Note: the PDK is modified. The flow below ran on IHP SG13G2 with a modified .lib file, in which the cells' delays, pin capacitances and power were randomly rescaled. The results are therefore not those of the original IHP SG13G2. The other PDK files (.lef, .gds, wire RC) are unchanged.

## src/rtl/pipe_hazard_ctrl.sv

```systemverilog
// Pipeline hazard controller: drives one 2-bit control field per pipeline register,
// arbitrating trap, memory block, branch redirect, load-use and I-cache miss.
module pipe_hazard_ctrl #(
   parameter int NUM_STAGES = 5,
   parameter int BR_STAGE   = 2,
   parameter int ADDR_W     = 32,
   parameter int SHADOW     = 1,
   parameter int CNT_W      = 16
) (
   input  logic                    clk,
   input  logic                    rst,
   input  logic                    icache_data_valid_i,
   input  logic                    dcache_ready_i,
   input  logic                    mem_block_flag_i,
   input  logic                    load_use_i,
   input  logic                    ex_branch_flag_i,
   input  logic [ADDR_W-1:0]       ex_pc_new_i,
   input  logic                    trap_flag_i,
   input  logic [ADDR_W-1:0]       trap_pc_i,
   output logic [2*NUM_STAGES-1:0] ctrl_signal_o,
   output logic [ADDR_W-1:0]       ctrl_to_pc_new_o,
   output logic [CNT_W-1:0]        stall_cnt_o,
   output logic [1:0]              state_dbg_o
);
   localparam int CW = 2 * NUM_STAGES;
   localparam logic [1:0] C_NORMAL = 2'b00;
   localparam logic [1:0] C_STALL  = 2'b01;
   localparam logic [1:0] C_FLUSH  = 2'b10;
   localparam logic [1:0] C_REDIR  = 2'b11;

   typedef enum logic [1:0] {
      ST_RUN      = 2'd0,
      ST_MEM_WAIT = 2'd1,
      ST_REDIR    = 2'd2,
      ST_SHADOW   = 2'd3
   } state_t;

   function automatic logic [CW-1:0] mk_fill(input logic [1:0] code);
      logic [CW-1:0] v;
      v = '0;
      for (int k = 0; k < NUM_STAGES; k++) v[2*k +: 2] = code;
      return v;
   endfunction

   function automatic logic [CW-1:0] mk_redirect();
      logic [CW-1:0] v;
      v = mk_fill(C_NORMAL);
      v[1:0] = C_REDIR;
      for (int k = 1; k <= BR_STAGE; k++) v[2*k +: 2] = C_FLUSH;
      return v;
   endfunction

   function automatic logic [CW-1:0] mk_load_use();
      logic [CW-1:0] v;
      v = mk_fill(C_NORMAL);
      for (int k = 0; k < BR_STAGE; k++) v[2*k +: 2] = C_STALL;
      v[2*BR_STAGE +: 2] = C_FLUSH;
      return v;
   endfunction

   function automatic logic [CW-1:0] mk_imiss();
      logic [CW-1:0] v;
      v = mk_fill(C_NORMAL);
      v[1:0] = C_STALL;
      v[3:2] = C_FLUSH;
      return v;
   endfunction

   function automatic logic [CW-1:0] mk_trap();
      logic [CW-1:0] v;
      v = mk_fill(C_FLUSH);
      v[1:0] = C_REDIR;
      return v;
   endfunction

   localparam logic [CW-1:0] PAT_STALL    = mk_fill(C_STALL);
   localparam logic [CW-1:0] PAT_REDIR    = mk_redirect();
   localparam logic [CW-1:0] PAT_LOAD_USE = mk_load_use();
   localparam logic [CW-1:0] PAT_IMISS    = mk_imiss();
   localparam logic [CW-1:0] PAT_TRAP     = mk_trap();
   // With a zero-length shadow a redirect returns straight to RUN.
   localparam state_t        POST_REDIR   = (SHADOW == 0) ? ST_RUN : ST_SHADOW;
   localparam logic [2:0]    SHADOW_LEN   = 3'(SHADOW);

   state_t              state_q, state_d;
   logic                pend_vld_q, pend_vld_d;
   logic [ADDR_W-1:0]   pend_pc_q, pend_pc_d;
   logic [2:0]          shadow_q, shadow_d;
   logic [CNT_W-1:0]    stall_cnt_q, stall_cnt_d;
   logic [CW-1:0]       ctrl;
   logic [ADDR_W-1:0]   pc_new;

   always_comb begin
      state_d    = state_q;
      pend_vld_d = pend_vld_q;
      pend_pc_d  = pend_pc_q;
      shadow_d   = shadow_q;
      ctrl       = '0;
      pc_new     = '0;
      if (trap_flag_i) begin
         ctrl       = PAT_TRAP;
         pc_new     = trap_pc_i;
         pend_vld_d = 1'b0;
         state_d    = POST_REDIR;
         shadow_d   = SHADOW_LEN;
      end else begin
         unique case (state_q)
            ST_RUN, ST_SHADOW: begin
               if (mem_block_flag_i) begin
                  ctrl     = PAT_STALL;
                  state_d  = ST_MEM_WAIT;
                  shadow_d = '0;
                  if (state_q == ST_RUN && ex_branch_flag_i) begin
                     pend_pc_d  = ex_pc_new_i;
                     pend_vld_d = 1'b1;
                  end
               end else begin
                  if (state_q == ST_RUN && ex_branch_flag_i) begin
                     ctrl     = PAT_REDIR;
                     pc_new   = ex_pc_new_i;
                     state_d  = POST_REDIR;
                     shadow_d = SHADOW_LEN;
                  end else if (load_use_i) begin
                     ctrl = PAT_LOAD_USE;
                  end else if (!icache_data_valid_i) begin
                     ctrl = PAT_IMISS;
                  end
                  if (state_q == ST_SHADOW) begin
                     if (shadow_q <= 3'd1) begin
                        shadow_d = '0;
                        state_d  = ST_RUN;
                     end else begin
                        shadow_d = shadow_q - 3'd1;
                     end
                  end
               end
            end
            ST_MEM_WAIT: begin
               ctrl = PAT_STALL;
               if (ex_branch_flag_i) begin
                  pend_pc_d  = ex_pc_new_i;
                  pend_vld_d = 1'b1;
               end
               if (dcache_ready_i) state_d = pend_vld_d ? ST_REDIR : ST_RUN;
            end
            ST_REDIR: begin
               // A new block postpones the held redirect; pend_vld stays set.
               if (mem_block_flag_i) begin
                  ctrl    = PAT_STALL;
                  state_d = ST_MEM_WAIT;
               end else begin
                  ctrl       = PAT_REDIR;
                  pc_new     = pend_pc_q;
                  pend_vld_d = 1'b0;
                  state_d    = POST_REDIR;
                  shadow_d   = SHADOW_LEN;
               end
            end
            default: state_d = ST_RUN;
         endcase
      end
      if (ctrl[1:0] == C_STALL && stall_cnt_q != '1) stall_cnt_d = stall_cnt_q + CNT_W'(1);
      else                                            stall_cnt_d = stall_cnt_q;
   end

   always_ff @(posedge clk or negedge rst) begin
      if (!rst) begin
         state_q     <= ST_RUN;
         pend_vld_q  <= 1'b0;
         pend_pc_q   <= '0;
         shadow_q    <= '0;
         stall_cnt_q <= '0;
      end else begin
         state_q     <= state_d;
         pend_vld_q  <= pend_vld_d;
         pend_pc_q   <= pend_pc_d;
         shadow_q    <= shadow_d;
         stall_cnt_q <= stall_cnt_d;
      end
   end

   assign ctrl_signal_o    = rst ? ctrl : '0;
   assign ctrl_to_pc_new_o = rst ? pc_new : '0;
   assign stall_cnt_o      = stall_cnt_q;
   assign state_dbg_o      = state_q;
endmodule

```

## config.mk

```make
export PLATFORM = ihp-sg13g2
export DESIGN_NAME = pipe_hazard_ctrl
export DESIGN_NICKNAME = d
export VERILOG_FILES = /design/src/rtl/pipe_hazard_ctrl.sv
export SDC_FILE = /design/constraint.sdc
export NUM_CORES = 1
export LEC_CHECK = 0
export ABC_AREA = 0
export ABC_CLOCK_PERIOD_IN_PS = 3790
export BUFFER_PORTS_ARGS = -buffer_cell sg13g2_buf_2
export CORE_AREA = 18 18 130 133
export CTS_CLUSTER_DIAMETER = 80
export DETAILED_ROUTE_END_ITERATION = 7
export DIE_AREA = 0 0 148 151
export GPL_TIMING_DRIVEN = 0
export LIB_FILES = /design/modified/sg13g2_stdcell_typ_1p20V_25C.lib
export MAX_ROUTING_LAYER = Metal4
export PLACE_DENSITY = 0.77
export SYNTH_ARGS = -nofsm -noshare
export SYNTH_HDL_FRONTEND = slang
export SYNTH_SLANG_ARGS = --single-unit
```

## constraint.sdc

```tcl
create_clock -name clk -period 3.79 [get_ports clk]
set_input_delay 0 -clock clk [delete_from_list [all_inputs] [get_ports clk]]
set_output_delay 0 -clock clk [all_outputs]
set_load 0.02 [all_outputs]
```

## ihp-sg13g2_excerpts/config.mk

```make
# Excerpt of ihp-sg13g2/config.mk
# The design's config.mk overrides what is set with ?=.
export DONT_USE_CELLS += \
sg13g2_lgcp_1 \
sg13g2_sighold \
sg13g2_slgcp_1 \
sg13g2_dfrbp_2
export MIN_ROUTING_LAYER    ?= Metal2
export MAX_ROUTING_LAYER    ?= Metal5
```

## ihp-sg13g2_excerpts/tech.lef

```lef
# Excerpt of ihp-sg13g2/lef/sg13g2_tech.lef
LAYER Metal2
  TYPE ROUTING ;
  DIRECTION VERTICAL ;
  PITCH 0.48 ;
  WIDTH 0.20 ;
END Metal2
LAYER Metal3
  TYPE ROUTING ;
  DIRECTION HORIZONTAL ;
  PITCH 0.42 ;
  WIDTH 0.20 ;
END Metal3
LAYER Metal4
  TYPE ROUTING ;
  DIRECTION VERTICAL ;
  PITCH 0.48 ;
  WIDTH 0.20 ;
END Metal4
LAYER Metal5
  TYPE ROUTING ;
  DIRECTION HORIZONTAL ;
  PITCH 0.42 ;
  WIDTH 0.20 ;
END Metal5
# Excerpt of ihp-sg13g2/lef/sg13g2_stdcell.lef
SITE CoreSite
  CLASS CORE ;
  SIZE 0.48 BY 3.78 ;
END CoreSite
```

## ihp-sg13g2_excerpts/setRC.tcl

```tcl
# Excerpt of ihp-sg13g2/setRC.tcl
# kohm/um and pF/um, for estimates until the routed wires are extracted.
set_layer_rc -layer Metal2 -resistance 2.53519E-03 -capacitance 1.69121E-04
set_layer_rc -layer Metal3 -resistance 1.54329E-03 -capacitance 1.82832E-04
set_layer_rc -layer Metal4 -resistance 6.31424E-04 -capacitance 1.66454E-04
set_layer_rc -layer Metal5 -resistance 6.84051E-04 -capacitance 8.57431E-05
set_wire_rc -signal -resistance 2.07259E-03 -capacitance 1.73072E-04
set_wire_rc -clock -resistance 2.48603E-03 -capacitance 1.44812E-04
```

## ihp-sg13g2_excerpts/modified/cells.lib

```liberty
/* Modified .lib (not the original IHP SG13G2 values) */
/* An excerpt, not the whole library; the values are the modified ones that the flow read. Cells:
   for some kinds of gate, the type with the most instances after synthesis (run 1). Some cells of
   the worst setup path after synthesis (run 1) are included. Delay tables are given for some arcs
   of that path, cut to the rows and columns near its slews and loads. Where several tables fit an
   arc's edges, the slowest sets its delay; tables that set no delay on this path are left out. The
   other tables are samples, cut to their first index points. Everything else is left out. */
/* /design/modified/sg13g2_stdcell_typ_1p20V_25C.lib (modified) */
library (sg13g2_stdcell_typ_1p20V_25C) {
  delay_model : table_lookup;
  capacitive_load_unit (1,pf);
  leakage_power_unit : "1pW";
  time_unit : "1ns";
  voltage_unit : "1V";
  nom_voltage : 1.2;
  power_lut_template (POWER_7x7ds1) {
    variable_1 : input_transition_time;
    variable_2 : total_output_net_capacitance;
  }
  lu_table_template (TIMING_DELAY_7x7ds1) {
    variable_1 : input_net_transition;
    variable_2 : total_output_net_capacitance;
  }
  power_lut_template (passive_POWER_7x1ds1) {
    variable_1 : input_transition_time;
  }
  cell (sg13g2_a21o_2) {
    area : 14.5152;
    pin (X) {
      direction : "output";
      function : "((A1*A2)+B1)";
      max_capacitance : 0.6;
      timing () {
        related_pin : "A1";
        timing_sense : positive_unate;
        timing_type : combinational;
        when : "!B1";
        cell_fall (TIMING_DELAY_7x7ds1) {
          index_1 ("0.0186, 0.0966");
          index_2 ("0.001, 0.0468");
          values ( \
            "0.168444, 0.27899", \
            "0.21297, 0.324104" \
          );
        }
      }
    }
    pin (A1) {
      direction : "input";
      capacitance : 0.0025219;
    }
    pin (A2) {
      direction : "input";
      capacitance : 0.00251637;
    }
    pin (B1) {
      direction : "input";
      capacitance : 0.00239122;
    }
  }
  cell (sg13g2_a22oi_1) {
    area : 10.8486;
    cell_leakage_power : 58.3233;
    pin (Y) {
      direction : "output";
      function : "!((A1*A2)+(B1*B2))";
      max_capacitance : 0.3;
    }
    pin (A1) {
      direction : "input";
      capacitance : 0.00270014;
    }
    pin (A2) {
      direction : "input";
      capacitance : 0.00269325;
    }
    pin (B1) {
      direction : "input";
      capacitance : 0.00264295;
    }
    pin (B2) {
      direction : "input";
      capacitance : 0.00262339;
    }
  }
  cell (sg13g2_and2_1) {
    area : 9.072;
    cell_leakage_power : 86.6943;
    pin (X) {
      direction : "output";
      function : "(A*B)";
      max_capacitance : 0.3;
      timing () {
        related_pin : "A";
        timing_sense : positive_unate;
        timing_type : combinational;
        cell_rise (TIMING_DELAY_7x7ds1) {
          index_1 ("0.0186, 0.0966");
          index_2 ("0.001, 0.0234");
          values ( \
            "0.0841978, 0.171554", \
            "0.125079, 0.213671" \
          );
        }
      }
    }
    pin (A) {
      direction : "input";
      capacitance : 0.00251713;
    }
    pin (B) {
      direction : "input";
      capacitance : 0.00251076;
    }
  }
  cell (sg13g2_buf_1) {
    area : 7.2576;
    cell_leakage_power : 86.0473;
    pin (X) {
      direction : "output";
      function : "A";
      max_capacitance : 0.3;
    }
    pin (A) {
      direction : "input";
      capacitance : 0.00162964;
    }
  }
  cell (sg13g2_buf_16) {
    area : 45.36;
    pin (X) {
      direction : "output";
      function : "A";
      max_capacitance : 4.8;
      timing () {
        related_pin : "A";
        timing_sense : positive_unate;
        timing_type : combinational;
        cell_rise (TIMING_DELAY_7x7ds1) {
          index_1 ("0.174, 0.3294");
          index_2 ("0.001, 0.3744");
          values ( \
            "0.210086, 0.34747", \
            "0.273287, 0.418248" \
          );
        }
      }
    }
    pin (A) {
      direction : "input";
      capacitance : 0.0122759;
    }
  }
  cell (sg13g2_dfrbpq_1) {
    area : 48.9888;
    cell_leakage_power : 214.417;
    pin (Q) {
      direction : "output";
      function : "IQ";
      max_capacitance : 0.3;
      timing () {
        related_pin : "CLK";
        timing_sense : non_unate;
        timing_type : rising_edge;
        cell_rise (TIMING_DELAY_7x7ds1) {
          index_1 ("0.0186, 0.0966");
          index_2 ("0.0234, 0.039");
          values ( \
            "0.288023, 0.344334", \
            "0.337613, 0.394074" \
          );
        }
      }
    }
    pin (CLK) {
      direction : "input";
      capacitance : 0.00238192;
      internal_power () {
        rise_power (passive_POWER_7x1ds1) {
          index_1 ("0.0186, 0.0966, 0.174");
          values ( \
            "0.0112677, 0.0108737, 0.0109006" \
          );
        }
      }
    }
    pin (D) {
      direction : "input";
      capacitance : 0.00122087;
    }
    pin (RESET_B) {
      direction : "input";
      capacitance : 0.00437453;
    }
    ff (IQ,IQN) {
      clear : "RESET_B'";
      clocked_on : "CLK";
      next_state : "D";
    }
  }
  cell (sg13g2_inv_1) {
    area : 5.4432;
    cell_leakage_power : 22.0511;
    pin (Y) {
      direction : "output";
      function : "!(A)";
      max_capacitance : 0.3;
      timing () {
        related_pin : "A";
        timing_sense : negative_unate;
        timing_type : combinational;
        cell_rise (TIMING_DELAY_7x7ds1) {
          index_1 ("0.0186, 0.0966");
          index_2 ("0.001, 0.0234, 0.039");
          values ( \
            "0.0259115, 0.10697, 0.161453", \
            "0.0501901, 0.160498, 0.217151" \
          );
        }
      }
    }
    pin (A) {
      direction : "input";
      capacitance : 0.00306817;
    }
  }
  cell (sg13g2_mux2_1) {
    area : 18.144;
    cell_leakage_power : 128.096;
    pin (X) {
      direction : "output";
      function : "(!S*A0)+(S*A1)";
      max_capacitance : 0.3;
      timing () {
        related_pin : "A0";
        timing_sense : positive_unate;
        timing_type : combinational;
        cell_rise (TIMING_DELAY_7x7ds1) {
          index_1 ("0.0186, 0.0966, 0.174");
          index_2 ("0.001, 0.0234");
          values ( \
            "0.103424, 0.195873", \
            "0.149915, 0.242799", \
            "0.181552, 0.275605" \
          );
        }
      }
      internal_power () {
        related_pin : "S";
        rise_power (POWER_7x7ds1) {
          index_1 ("0.0186, 0.0966, 0.174");
          index_2 ("0.001, 0.0234, 0.039");
          values ( \
            "0.0104383, 0.010876, 0.0109076", \
            "0.0103332, 0.0107487, 0.0108159", \
            "0.0102974, 0.0106314, 0.0107023" \
          );
        }
      }
    }
    pin (A0) {
      direction : "input";
      capacitance : 0.00283616;
    }
    pin (A1) {
      direction : "input";
      capacitance : 0.0029423;
    }
    pin (S) {
      direction : "input";
      capacitance : 0.00515132;
    }
  }
  cell (sg13g2_nand2_1) {
    area : 7.2576;
    cell_leakage_power : 44.6851;
    pin (Y) {
      direction : "output";
      function : "!(A*B)";
      max_capacitance : 0.3;
    }
    pin (A) {
      direction : "input";
      capacitance : 0.00225103;
    }
    pin (B) {
      direction : "input";
      capacitance : 0.00232293;
    }
  }
  cell (sg13g2_nand4_1) {
    area : 10.8864;
    pin (Y) {
      direction : "output";
      function : "!(A*B*C*D)";
      max_capacitance : 0.3;
      timing () {
        related_pin : "D";
        timing_sense : negative_unate;
        timing_type : combinational;
        cell_fall (TIMING_DELAY_7x7ds1) {
          index_1 ("0.174, 0.3294, 0.6408");
          index_2 ("0.001, 0.0234, 0.039");
          values ( \
            "0.132825, 0.329108, 0.458728", \
            "0.160114, 0.371716, 0.504595", \
            "0.197016, 0.443496, 0.585481" \
          );
        }
      }
    }
    pin (A) {
      direction : "input";
      capacitance : 0.0022394;
    }
    pin (B) {
      direction : "input";
      capacitance : 0.00234807;
    }
    pin (C) {
      direction : "input";
      capacitance : 0.00236267;
    }
    pin (D) {
      direction : "input";
      capacitance : 0.00233949;
    }
  }
  cell (sg13g2_nor2_1) {
    area : 7.2576;
    cell_leakage_power : 51.4126;
    pin (Y) {
      direction : "output";
      function : "!(A+B)";
      max_capacitance : 0.3;
    }
    pin (A) {
      direction : "input";
      capacitance : 0.00246295;
    }
    pin (B) {
      direction : "input";
      capacitance : 0.00236444;
    }
  }
  cell (sg13g2_nor2_2) {
    area : 10.8864;
    pin (Y) {
      direction : "output";
      function : "!(A+B)";
      max_capacitance : 0.3;
      timing () {
        related_pin : "A";
        timing_sense : negative_unate;
        timing_type : combinational;
        cell_fall (TIMING_DELAY_7x7ds1) {
          index_1 ("0.0186, 0.0966");
          index_2 ("0.001, 0.0234");
          values ( \
            "0.0368859, 0.0792744", \
            "0.0762682, 0.143467" \
          );
        }
      }
    }
    pin (A) {
      direction : "input";
      capacitance : 0.00470069;
    }
    pin (B) {
      direction : "input";
      capacitance : 0.0045395;
    }
  }
  cell (sg13g2_nor4_2) {
    area : 21.7728;
    pin (Y) {
      direction : "output";
      function : "!(A+B+C+D)";
      max_capacitance : 0.6;
      timing () {
        related_pin : "A";
        timing_sense : negative_unate;
        timing_type : combinational;
        cell_rise (TIMING_DELAY_7x7ds1) {
          index_1 ("0.0186, 0.0966, 0.174");
          index_2 ("0.001, 0.0468");
          values ( \
            "0.173478, 0.602338", \
            "0.21319, 0.642907", \
            "0.23917, 0.67338" \
          );
        }
      }
    }
    pin (A) {
      direction : "input";
      capacitance : 0.00466469;
    }
    pin (B) {
      direction : "input";
      capacitance : 0.0046309;
    }
    pin (C) {
      direction : "input";
      capacitance : 0.00459437;
    }
    pin (D) {
      direction : "input";
      capacitance : 0.00448252;
    }
  }
  cell (sg13g2_o21ai_1) {
    area : 9.072;
    cell_leakage_power : 62.0536;
    pin (Y) {
      direction : "output";
      function : "!((A1+A2)*B1)";
      max_capacitance : 0.3;
      timing () {
        related_pin : "A1";
        timing_sense : negative_unate;
        timing_type : combinational;
        cell_rise (TIMING_DELAY_7x7ds1) {
          index_1 ("0.0186, 0.0966, 0.174");
          index_2 ("0.001, 0.0234, 0.039");
          values ( \
            "0.115636, 0.386875, 0.572602", \
            "0.164953, 0.442935, 0.629153", \
            "0.197019, 0.490913, 0.677812" \
          );
        }
      }
      internal_power () {
        related_pin : "B1";
        rise_power (POWER_7x7ds1) {
          index_1 ("0.0186, 0.0966, 0.174");
          index_2 ("0.001, 0.0234");
          values ( \
            "0.00138091, 0.00179967", \
            "0.00125586, 0.00160722", \
            "0.00137676, 0.00148926" \
          );
        }
      }
    }
    pin (A1) {
      direction : "input";
      capacitance : 0.00350641;
    }
    pin (A2) {
      direction : "input";
      capacitance : 0.00347422;
    }
    pin (B1) {
      direction : "input";
      capacitance : 0.00333802;
    }
  }
  cell (sg13g2_or2_1) {
    area : 9.072;
    cell_leakage_power : 57.4475;
    pin (X) {
      direction : "output";
      function : "(A+B)";
      max_capacitance : 0.3;
      timing () {
        related_pin : "A";
        timing_sense : positive_unate;
        timing_type : combinational;
        cell_rise (TIMING_DELAY_7x7ds1) {
          index_1 ("0.0186, 0.0966");
          index_2 ("0.001, 0.0234, 0.039");
          values ( \
            "0.062567, 0.135799, 0.184009", \
            "0.103819, 0.177631, 0.225901" \
          );
        }
      }
    }
    pin (A) {
      direction : "input";
      capacitance : 0.00264156;
    }
    pin (B) {
      direction : "input";
      capacitance : 0.00245792;
    }
  }
  cell (sg13g2_xnor2_1) {
    area : 14.5152;
    cell_leakage_power : 126.599;
    pin (Y) {
      direction : "output";
      function : "!(A^B)";
      max_capacitance : 0.3;
      timing () {
        related_pin : "B";
        timing_sense : positive_unate;
        timing_type : combinational;
        when : "A";
        cell_fall (TIMING_DELAY_7x7ds1) {
          index_1 ("0.0966, 0.174, 0.3294");
          index_2 ("0.001, 0.0234, 0.039");
          values ( \
            "0.180887, 0.343861, 0.454946", \
            "0.217062, 0.382048, 0.493095", \
            "0.268926, 0.438504, 0.549268" \
          );
        }
      }
    }
    pin (A) {
      direction : "input";
      capacitance : 0.0053407;
    }
    pin (B) {
      direction : "input";
      capacitance : 0.00483389;
    }
  }
}
```

(results with the modified .lib)
Yosys cells after proc, flatten, opt, wreduce, memory -nomap -nowiden
Cells that the tools add are included.
{ "totals": {"register_bits": 54, "input_bits": 72, "out_inout_bits": 60, "word_cells": 73} }
{ "op_classes": {"add_sub_neg": 2, "n_lt_le_gt_ge": 1, "eq_ne": 13, "muxes": 42, "bitwise_logic": 1, "n_reduce_logical": 9} }
{ "ops": {"columns": ["operator", "count"], "rows": [
  ["2-to-1 mux 32 bit", 8],
  ["one-hot mux 32 bit (2 select lines)", 2],
  ["one-hot mux 10 bit (3 select lines)", 1],
  ["2-to-1 mux 10 bit", 2],
  ["2-to-1 mux 3 bit", 6],
  ["2-to-1 mux 9 bit", 2],
  ["adder 16 x 1 -> 16 bit, second input constant", 1],
  ["2-to-1 mux 2 bit", 8],
  ["inequality test 16 bit, second input constant", 1],
  ["2-to-1 mux 6 bit", 2],
  ["inequality test 3 bit, second input constant", 4],
  ["2-to-1 mux 1 bit", 7],
  ["inequality test 2 bit, second input constant", 3],
  ["one-hot mux 2 bit (3 select lines)", 1],
  ["one-hot mux 3 bit (2 select lines)", 1],
  ["AND reduction 3 bit", 2],
  ["inequality test 5 bit, second input constant", 1],
  ["AND reduction 5 bit", 1],
  ["equality test 2 x 1 -> 1 bit, second input constant", 2],
  ["equality test 2 bit, second input constant", 2],
  ["2-to-1 mux 4 bit", 1],
  ["less-or-equal comparator 3 x 1 -> 1 bit, second input constant", 1],
  ["one-hot mux 1 bit (3 select lines)", 1],
  ["nonzero test 3 bit", 1],
  ["6 further kinds", 7]
]} }

Logic depth before layout (Yosys ltp)
Gate-level depths: netlist (run 1).
{ "depth": {"depth_word": 8, "ltp_mapped": 8, "mapped_depth_nobuf": 5} }

Worst setup path before layout (run 1)
OpenSTA, ideal clock, no wires.
{ "synth_path": {"path_kind": "register -> register", "startpoint": "reg state_q[0] (netlist: state_dbg_o[0])", "endpoint": "reg stall_cnt_q[8] (netlist: stall_cnt_o[8])", "setup_time_ns": 0.179, "arrival_ns": 1.557, "t_required_ns": 3.611, "slack_ns": 2.054, "stages_incl_launch_ff": 7, "path_buffers": 1, "period_less_slack_ns": 1.736, "cell_sequence": "dfrbpq_1 > buf_16 > nor2_2 > a21o_2 > nor4_2 > nand4_1 > xnor2_1"} }
{ "synth_via": {"elab_chain_len": 8, "elab_cells_between_ends": 12, "cone_classes": "eq/ne: 4; mux: 4; reduce/logical: 4"} }
{ "synth_lines": {"columns": ["element", "line_no", "rtl"], "rows": [
  ["from (decl)", "85", "state_t state_q, state_d;"],
  ["from (signal assigned)", "174", "state_q <= state_d;"],
  ["logical NOT 2 bit", "107, 118", null],
  ["logical AND 1 bit", "118", "if (state_q == ST_RUN && ex_branch_flag_i) begin"],
  ["2-to-1 mux 6 bit", "118", null],
  ["2-to-1 mux 9 bit", "109", "if (mem_block_flag_i) begin"],
  ["one-hot mux 10 bit (3 select lines) *", "107", "unique case (state_q)"],
  ["2-to-1 mux 10 bit *", "100", "if (trap_flag_i) begin"],
  ["equality test 2 x 1 -> 1 bit *", "162", "if (ctrl[1:0] == C_STALL && stall_cnt_q != '1) stall_cnt_d = stall_cnt_q + CNT_W'(1);"],
  ["logical AND 1 bit *", "162", null],
  ["to (signal assigned)", "178", "stall_cnt_q <= stall_cnt_d;"],
  ["to (decl)", "89", "logic [CNT_W-1:0] stall_cnt_q, stall_cnt_d;"]
]} }
Every way passes the cells marked *; elsewhere a longest branch is shown, timed or not. The select of a mux whose other input is x is not followed.
A chain may end at the register's enable or synchronous reset.

Final worst setup path (run 1)
{ "layout_path": {"startpoint": "reg state_q[1] (netlist: state_dbg_o[1])", "endpoint": "out ctrl_to_pc_new_o[25]"} }
{ "layout_via": {"elab_chain_len": 7, "elab_cells_between_ends": 10, "cone_classes": "eq/ne: 2; mux: 5; reduce/logical: 3"} }
{ "layout_lines": {"columns": ["element", "line_no", "rtl"], "rows": [
  ["logical NOT 2 bit", "107, 118", null],
  ["logical AND 1 bit", "118", null],
  ["2-to-1 mux 32 bit", "118", null],
  ["2-to-1 mux 32 bit", "109", null],
  ["one-hot mux 32 bit (2 select lines) *", "107", null],
  ["2-to-1 mux 32 bit *", "100", null],
  ["2-to-1 mux 32 bit *", "183", "assign ctrl_to_pc_new_o = rst ? pc_new : '0;"],
  ["to (decl)", "21", "output logic [ADDR_W-1:0] ctrl_to_pc_new_o,"]
]} }
Every way passes the cells marked *; elsewhere a longest branch is shown, timed or not.

Cells and area after synthesis (run 1), for the excerpt's cell types
{ "synth_cells_by_type": {"columns": ["lib_cell", "count", "area_um2"], "rows": [
  ["dfrbpq_1", 54, 2645.4],
  ["o21ai_1", 42, 381.0],
  ["nand2_1", 41, 297.6],
  ["and2_1", 38, 344.7],
  ["mux2_1", 35, 635.0],
  ["a22oi_1", 33, 358.0],
  ["buf_1", 16, 116.1],
  ["inv_1", 15, 81.6],
  ["nor2_1", 13, 94.3],
  ["xnor2_1", 7, 101.6],
  ["or2_1", 5, 45.4],
  ["nand4_1", 4, 43.5],
  ["buf_16", 1, 45.4],
  ["nor4_2", 1, 21.8],
  ["a21o_2", 1, 14.5],
  ["nor2_2", 1, 10.9],
  ["types not in the excerpt (18)", 64, 814.7],
  ["total", 371, 6051.6]
]} }

Slew, load and delay along the worst setup path after synthesis (run 1)
OpenSTA, ideal clock, no wires.
{ "synth_launch": {"path_kind": "register -> register", "launch_clk_at_ns": 0.0000} }
{ "synth_path_arcs": {"columns": ["lib_cell", "arc", "edges", "input_transition_ns", "load_cap_pF", "cell_delay_ns", "t_out_ns"], "rows": [
  ["dfrbpq_1", "CLK to Q", "rise to rise", 0.0000, 0.0325, 0.3090, 0.3090],
  ["buf_16", "A to X", "rise to rise", 0.1813, 0.0250, 0.2219, 0.5309],
  ["nor2_2", "A to Y", "rise to fall", 0.0501, 0.0155, 0.0867, 0.6176],
  ["a21o_2", "A1 to X", "fall to fall", 0.0634, 0.0149, 0.2276, 0.8452],
  ["nor4_2", "A to Y", "fall to rise", 0.0706, 0.0147, 0.3281, 1.1732],
  ["nand4_1", "D to Y", "rise to fall", 0.2902, 0.0048, 0.1886, 1.3618],
  ["xnor2_1", "B to Y", "fall to fall", 0.1237, 0.0012, 0.1952, 1.5571]
]} }
{ "synth_capture": {"arrival_ns": 1.5571, "t_required_ns": 3.6109, "slack_ns": 2.0538} }

(results with the modified .lib)
==> impl_metrics.json, run 1 <==
{
  "grt_pass1_vias": 3497,
  "relSlewSlack_pct": 81.8,
  "rsz0062_at_grt": "no",
  "dr.pass1.iters": 4,
  "clock_skew_ps": 11.3,
  "use_metal4_pct": 0.490,
  "synth_seq_cells": 54,
  "fmax_ghz": 0.355,
  "setup_viol": 0,
  "wirelength_um": 15300,
  "globalRouteOverflowTotal": 0,
  "seq_area_frac_synth_pct": 43.7,
  "ff2ff_setup_slack_ps": 1360,
  "final_cell_mix": "buf_2, dfrbpq_1, buf_1, o21ai_1, nand2_1",
  "p_per_area_mw_per_mm2": 194,
  "outcome": "completed",
  "syn_inst": 371,
  "portBuffers": 130,
  "area_delta_synth_final_pct": 34.9,
  "finalHoldViolations": 0,
  "dieHeight_um": 151,
  "yosysUniqueCellTypes": 34,
  "drv_slew": 0,
  "crit_type": "flop to primary output",
  "die_width_um": 148,
  "drt_iter0_drc": 186,
  "clk_pin_slew_ps": 80,
  "taps": 0,
  "maxCapViolations": 0,
  "cts_tree": "built",
  "synthFlopType": "dfrbpq_1",
  "top_usage_layer": "Metal2",
  "cts_root_buf": "buf_4",
  "cts_made_buffers": 9,
  "drv_fanout": 0,
  "final_common_cell": "buf_2",
  "h-tree-depth": 3,
  "rows": 30,
  "dieArea_mm2": 0.0223,
  "start_util_pct": 47.9,
  "gp_congestion": 0.632,
  "hp-class": "input pin to asynchronous set/reset pin",
  "antenna_found_initial": 0,
  "grtUsageTotal_pct": 13.0,
  "syn_area_mm2": 0.00605,
  "critPathMaxFanout": 8,
  "fin_nets": 649,
  "startpoint_type": "flop",
  "finalCritPeriodShare_pct": 74.4,
  "period_needed_ps": 2820,
  "synth_nets": 443,
  "worst_ep_arrival_time_ps": 2820,
  "grt_max_degree": 9,
  "p_leak_nw": 154,
  "peakVddDrop_uv": 3890,
  "via_count": 3391,
  "use_metal3_pct": 13.4,
  "grt_first_pass_wirelength_um": 23700,
  "ys_warn_count": 1,
  "critPathCaptureType": "primary output",
  "worstPathRequired_ps": 3790,
  "drc": 0,
  "via_per_inst": 5.88,
  "avgRoutedWirePerCell_um": 26.6,
  "cts_resized": 0,
  "diodes": 0,
  "drive_above_1_share_pct": 27.9,
  "syn_area_per_cell_um2": 16.3,
  "hpwl_um": 12100,
  "io_pins": 132,
  "setup_tns_ps": 0,
  "power_w": 0.00159,
  "worstReg2RegEnd": "pend_pc_q[2]",
  "worstSkewPairLatency_ps": 430,
  "worst_slew_pin_slew_ps": 457,
  "coreArea_mm2": 0.0126,
  "r2r-start": "state_dbg_o[1]",
  "cts.sinks": 54,
  "antenna_left": 0,
  "reg2regPathDepth": 7,
  "grtUsagemetal2_pct": 25.2,
  "clock_path_buffers": 2
}
## logic make-up after synthesis
group | Yosys count | synth area share, %
simple gates | 136 | 19.8
compound gates | 91 | 14.9
flops | 54 | 43.7
buf+inv | 46 | 8.84
mux | 35 | 10.5
xor+xnor | 9 | 2.16
## cells in the mapped netlist, drive strengths merged, types with 7 or more instances
cell type	number	share of area [%]
and2	38	5.7
mux2	35	10
a22oi	33	5.9
a21oi	12	1.8
buf	31	7.5
nand2	41	4.9
inv	15	1.3
xnor2	7	1.7
o21ai	42	6.3
nor4	7	1.4
dfrbpq	54	44
nor2	14	1.7
## routing by layer
layer	share of wire (%)	wire length [µm]
Metal2	56	8550
Metal3	41	6280
Metal4	3.4	517
Metal5	0	0
## through the flow
stage | instance area (µm²) | hold slack [ps] | utilization [%] | std cells | setup WS [ps]
CTS | 8160 | 59.0 | 64.6 | 577 | 977
global placement | 7230 | 296 | 57.3 | 501 | 1290
global route | 8160 | 57.3 | 64.6 | 577 | 694
floorplan | 6050 | 126 | - | 371 | 2050
finish | 8160 | 62.6 | 64.6 | 577 | 971
detailed placement | 7460 | 300 | 59.1 | 533 | 1340
## report_power, final
part	total (W)	switching, W	internal [W]
Clock	0.000230	0.000108	0.000122
Sequential	0.00101	0.0000609	0.000947
Combinational	0.000349	0.000150	0.000199
## critical path, cell delays in order (launching register included)
cell and delay [ps]:
dfrbpq_1 290, buf_4 200, buf_1 280, and2_1 200
buf_8 170, buf_8 140, buf_1 280, a22oi_1 220
o21ai_1 240, and2_1 180, buf_2 190
## flip-flops by register name (all words and copies together) (netlist names)
signal	count
state_dbg_o	2
pend_pc_q	32
stall_cnt_o	16
pend_vld_q	1
shadow_q	3
## area by class of cell
type                    count  area, µm²
plain buffers              31        454
clock buffers              11        160
fillers                   636       4470
inverters                  15       81.6
multi-input cells         271       2870
flip-flops and latches     54       2650
repair buffers            195       1950
## worst max-delay path by stage
stage / startpoint / to / slack, ps / cells after the start
floorplan: state_dbg_o[0] / stall_cnt_o[8] / 2050 / 6
CTS: state_dbg_o[1] / ctrl_to_pc_new_o[3] / 980 / 10
global placement: rst / ctrl_to_pc_new_o[19] / 1290 / 5
detailed placement: state_dbg_o[1] / pend_pc_q[2] / 1340 / 7
global route: state_dbg_o[1] / ctrl_to_pc_new_o[25] / 690 / 10
finish: state_dbg_o[1] / ctrl_to_pc_new_o[25] / 970 / 10
## what timing repair did
action,4_1_cts,5_1_grt
setup buffers,0,0
hold buffers,33,0
endpoints found under the hold margin,33,0
(Power assumes the default switching activity.)
==> run 2: changes to the inputs <==
--- a/config.mk
+++ b/config.mk
@@ -6,7 +6,7 @@
 export NUM_CORES = 1
 export LEC_CHECK = 0
 export ABC_AREA = 0
-export ABC_CLOCK_PERIOD_IN_PS = 3790
+export ABC_CLOCK_PERIOD_IN_PS = 2900
 export BUFFER_PORTS_ARGS = -buffer_cell sg13g2_buf_2
 export CORE_AREA = 18 18 130 133
 export CTS_CLUSTER_DIAMETER = 80
==> constraint.sdc (replaced) <==
create_clock -name clk -period 2.9 [get_ports clk]
set_input_delay 0 -clock clk [delete_from_list [all_inputs] [get_ports clk]]
set_output_delay 0 -clock clk [all_outputs]
set_load 0.02 [all_outputs]
(results with the modified .lib)
==> impl_metrics.json, run 2 (synthesis gave the netlist of run 1 again) <==
{
  "outcome": "completed",
  "io_pins": 132,
  "h-tree-depth": 3,
  "peakVddDrop_uv": 5080,
  "crit_start": "state_dbg_o[0]",
  "globalRouteOverflowTotal": 0,
  "diodes": 0,
  "drt_iter0_drc": 167,
  "drc": 0,
  "fin_nets": 649,
  "cts_root_buf": "buf_4",
  "taps": 0,
  "drv_fanout": 0,
  "maxCapViolations": 0,
  "area_delta_synth_final_pct": 35.0,
  "grt_max_degree": 9,
  "metal2Wirelength_um": 8540,
  "worstSkewPairLatency_ps": 430,
  "top_register": "pend_pc_q",
  "worstReg2RegEnd": "pend_pc_q[2]",
  "critPathMaxFanout": 8,
  "fmax_ghz": 0.375,
  "final_common_cell": "buf_2",
  "via_count": 3398,
  "setup_tns_ps": 0,
  "die_width_um": 148,
  "grt_first_pass_wirelength_um": 23700,
  "clock_skew_ps": 11.5,
  "reg2regPathDepth": 7,
  "finalHoldViolations": 0,
  "largest_register_ffs": 32,
  "clk_pin_slew_ps": 90,
  "metal3_length_um": 6290,
  "worst_ep_arrival_time_ps": 2670,
  "antenna_left": 0,
  "final_cell_mix": "buf_2, dfrbpq_1, buf_1, o21ai_1, nand2_1",
  "hpwl_um": 12100,
  "p_leak_nw": 154,
  "finalCritPeriodShare_pct": 92.0,
  "fillerInstances": 636,
  "rsz0062_at_grt": "no",
  "slowest_delay_ps": 300,
  "dieHeight_um": 151,
  "drv_slew": 0,
  "worst_slew_pin_slew_ps": 468,
  "grt_pass1_vias": 3497,
  "gp_congestion": 0.632,
  "coreArea_mm2": 0.0126,
  "slowest_stage": "buf_1",
  "cp-endpoint": "ctrl_to_pc_new_o[3]",
  "stdcell_area_mm2": 0.00817,
  "dr.pass1.iters": 6,
  "period_needed_ps": 2670,
  "antenna_found_initial": 0,
  "cts_setup_buffers": 0,
  "startpoint_type": "flop",
  "r2r-start": "state_dbg_o[1]",
  "via_per_inst": 5.89,
  "ff2ff_setup_slack_ps": 510,
  "worstPathRequired_ps": 2900,
  "wirelength_um": 15400,
  "p_per_area_mw_per_mm2": 254,
  "clock_path_buffers": 2,
  "crit_type": "flop to primary output",
  "relSlewSlack_pct": 81.3,
  "metal4WireLength_um": 522,
  "path_cells": "buf_16, nor2_2, and2_1, buf_8, buf_8, buf_1, a22oi_1, o21ai_1, and2_1, buf_2",
  "rows": 30,
  "cts_made_buffers": 9,
  "cts.sinks": 54,
  "avgRoutedWirePerCell_um": 26.6,
  "instances_no_fill": 577,
  "portBuffers": 130,
  "placedInstanceArea_mm2": 0.00746,
  "setup_viol": 0,
  "start_util_pct": 47.9,
  "placed_cells": 533,
  "hp-class": "input pin to asynchronous set/reset pin",
  "drive_above_1_share_pct": 28.6,
  "critPathCaptureType": "primary output",
  "dieArea_mm2": 0.0223,
  "cts_tree": "built",
  "grtUsageTotal_pct": 13.0
}
## run 2: cell count changes in the layout (fill, tap and decap cells not counted)
cell / delta
buf_2: +4
buf_1: -4
## run 2: cell type report
class	count	area, µm²	share of cell area (%)
sequential	54	2650	32.4
buffer	31	454	5.55
timing repair buffer	195	1960	24.0
clock buffer	11	160	1.95
multi-input combinational	271	2870	35.2
inverter	15	81.6	0.999
## run 2: report_power, final
group	switching (W)	internal [W]
registers	0.0000792	0.00124
logic	0.000196	0.000261
clock network	0.000142	0.000160
## run 2: how the worst min path moves through the flow
stage | from | to | slack [ps]
final | rst | stall_cnt_o[13] | 60
after global routing | rst | stall_cnt_o[13] | 60
after CTS | rst | stall_cnt_o[13] | 60
after detailed placement | ex_pc_new_i[22] | pend_pc_q[22] | 300
after global placement | ex_pc_new_i[23] | pend_pc_q[23] | 300
after floorplan | rst | pend_pc_q[0] | 130
## run 2: repair_timing
action	4_1_cts	5_1_grt
gates resized for setup	0	4
hold buffers	33	0
setup endpoints to repair	0	24
endpoints found under the hold margin	33	0
## run 2: metrics by stage
step                hold WS [ps]  power [W]  setup WS (ps)  utilization [%]
finish                      62.4    0.00208            233             64.7
global route                57.3    0.00216           5.14             64.7
CTS                         59.0    0.00208           87.4             64.6
detailed placement           300    0.00176            455             59.1
global placement             296    0.00173            399             57.3
floorplan                    126    0.00158           1160                -
## run 2: worst max-delay path, delay by kind of cell (launching register included)
family | cells | cell delay [ps]
AOI/OAI and AO/OA | 2 | 450
buffers and inverters | 5 | 950
DFF | 1 | 290
and+or+nand+nor | 3 | 530
## run 2: routing by layer
layer,GRT usage (%),up-vias,share of wire (%)
Metal5,-,-,0
Metal4,0.490,0,3.4
Metal3,13.4,83,41
Metal2,25.2,1564,56
Metal1,-,1751,-
==> run 3: changes to the inputs <==
--- a/config.mk
+++ b/config.mk
@@ -6,7 +6,7 @@
 export NUM_CORES = 1
 export LEC_CHECK = 0
 export ABC_AREA = 0
-export ABC_CLOCK_PERIOD_IN_PS = 2900
+export ABC_CLOCK_PERIOD_IN_PS = 3260
 export BUFFER_PORTS_ARGS = -buffer_cell sg13g2_buf_2
 export CORE_AREA = 18 18 130 133
 export CTS_CLUSTER_DIAMETER = 80
@@ -16,6 +16,7 @@
 export LIB_FILES = /design/modified/sg13g2_stdcell_typ_1p20V_25C.lib
 export MAX_ROUTING_LAYER = Metal4
 export PLACE_DENSITY = 0.77
+export RECOVER_POWER = 50
 export SYNTH_ARGS = -nofsm -noshare
 export SYNTH_HDL_FRONTEND = slang
 export SYNTH_SLANG_ARGS = --single-unit
==> constraint.sdc (replaced) <==
create_clock -name clk -period 3.26 [get_ports clk]
set_input_delay 0 -clock clk [delete_from_list [all_inputs] [get_ports clk]]
set_output_delay 0 -clock clk [all_outputs]
set_load 0.02 [all_outputs]
(results with the modified .lib)
==> impl_metrics.json, run 3 (synthesis gave the netlist of run 1 again) <==
{
  "fmax_ghz": 0.359,
  "netSwitchingFraction_pct": 20.2,
  "worstPathRequired_ps": 3260,
  "worst_slew_pin_slew_ps": 469,
  "p_per_area_mw_per_mm2": 226,
  "start_util_pct": 47.9,
  "die_width_um": 148,
  "io_pins": 132,
  "period_needed_ps": 2790,
  "portBuffers": 130,
  "drive_above_1_share_pct": 23.6,
  "finalCritPeriodShare_pct": 85.5,
  "worst_ep_arrival_time_ps": 2790,
  "final_cell_mix": "buf_2, buf_1, dfrbpq_1, o21ai_1, nand2_1",
  "clock_path_buffers": 2,
  "critPathMaxFanout": 8,
  "fin_nets": 649,
  "p_leak_nw": 153,
  "clk_pin_slew_ps": 90,
  "largest_register_ffs": 32,
  "cts_setup_buffers": 0,
  "antenna_found_initial": 0,
  "p_sw_w": 0.000370,
  "top_register": "pend_pc_q",
  "rows": 30,
  "avgRoutedWirePerCell_um": 26.6,
  "peakVddDrop_uv": 4330,
  "via_per_inst": 5.87,
  "setup_tns_ps": 0,
  "reg2regPathDepth": 7,
  "cts.sinks": 54,
  "hp-class": "input pin to asynchronous set/reset pin",
  "dr.pass1.iters": 6,
  "intPower_w": 0.00146,
  "via_count": 3387,
  "critPathCaptureType": "primary output",
  "combPwrFrac_pct": 21.4,
  "grt_first_pass_wirelength_um": 23700,
  "setup_ws_ps": 473,
  "power_frac_seq_pct": 64.0,
  "grtUsageTotal_pct": 13.0,
  "cts_resized": 0,
  "grt_max_degree": 9,
  "cts-hold-fix-buffers": 33,
  "h-tree-depth": 3,
  "wirelength_um": 15300,
  "globalRouteOverflowTotal": 0,
  "diodes": 0,
  "gp_congestion": 0.632,
  "area_delta_synth_final_pct": 33.8,
  "dieArea_mm2": 0.0223,
  "grt_pass1_vias": 3497,
  "final_common_cell": "buf_2",
  "cts_made_buffers": 9,
  "drv_slew": 0,
  "setup_viol": 0,
  "pwr-share-clk_pct": 14.6,
  "dieHeight_um": 151,
  "relSlewSlack_pct": 81.3,
  "rsz0062_at_grt": "no",
  "drv_fanout": 0,
  "startpoint_type": "flop",
  "outcome": "completed",
  "dp_slack_ps": 815,
  "clock_skew_ps": 11.7,
  "coreArea_mm2": 0.0126,
  "cts_tree": "built",
  "drc": 0,
  "drt_iter0_drc": 199,
  "worstSkewPairLatency_ps": 430,
  "cts_root_buf": "buf_4",
  "maxCapViolations": 0,
  "crit_type": "flop to primary output",
  "finalHoldViolations": 0,
  "hpwl_um": 12100,
  "taps": 0,
  "antenna_left": 0
}
[run 3: cell count changes in the layout (fill, tap and decap cells not counted)]
cell     before  now
nor3_2        1    0
nor3_1        5    6
nor2b_1       4    5
buf_2       136  110
buf_8        11   10
buf_1        44   71
nor2b_2       1    0
[run 3: area by class of cell]
cell class	count	area [µm²]
sequential	54	2650
multi-input combinational	271	2860
inverter	15	81.6
clock buffer	11	160
fill	649	4530
buffer	31	435
timing repair buffer	195	1910
[run 3: per-layer routing]
layer	track usage [%]	part of all wire (%)	wire length (µm)	up-vias
Metal3	13.4	41	6280	88
Metal4	0.490	3.8	577	0
Metal5	-	0	0	-
Metal2	25.2	55	8470	1550
Metal1	-	-	-	1749
[run 3: critical path, stage by stage (launching register included)]
cell      delay, ps
dfrbpq_1        290
buf_4           210
buf_1           270
and2_1          190
buf_8           170
buf_8           140
buf_1           270
a22oi_1         220
o21ai_1         230
and2_1          180
buf_2           190
[run 3: path summary, 6_finish.rpt]
kind                                        endpoint  slack [ps]              from
max in group asynchronous             stall_cnt_o[4]        2130               rst
worst max-delay path            ctrl_to_pc_new_o[25]         470    state_dbg_o[1]
worst max register to register          pend_pc_q[2]         650    state_dbg_o[1]
min in group clk                      state_dbg_o[0]         130  mem_block_flag_i
worst min register to register           shadow_q[2]         420       shadow_q[2]
worst min-delay path                 stall_cnt_o[13]         100               rst
[run 3: stage by stage]
step	hold WS, ps	power, W	util, %	cell area, µm²	instances
final	104	0.00183	64.1	8100	577
after global routing	96.4	0.00191	64.1	8100	577
after CTS	59.0	0.00185	64.6	8160	577
after detailed placement	300	0.00157	59.1	7460	533
after global placement	296	0.00154	57.3	7230	501
after floorplan	126	0.00140	-	6050	371
[run 3: power groups by stage]
| stage | clock network, W | logic, W | registers (W) |
|---|---|---|---|
| after floorplan | 0 | 0.000201 | 0.00120 |
| after global placement | 0 | 0.000358 | 0.00118 |
| after detailed placement | 0 | 0.000378 | 0.00119 |
| after CTS | 0.000275 | 0.000408 | 0.00117 |
| after global routing | 0.000301 | 0.000426 | 0.00118 |
| final | 0.000268 | 0.000392 | 0.00117 |
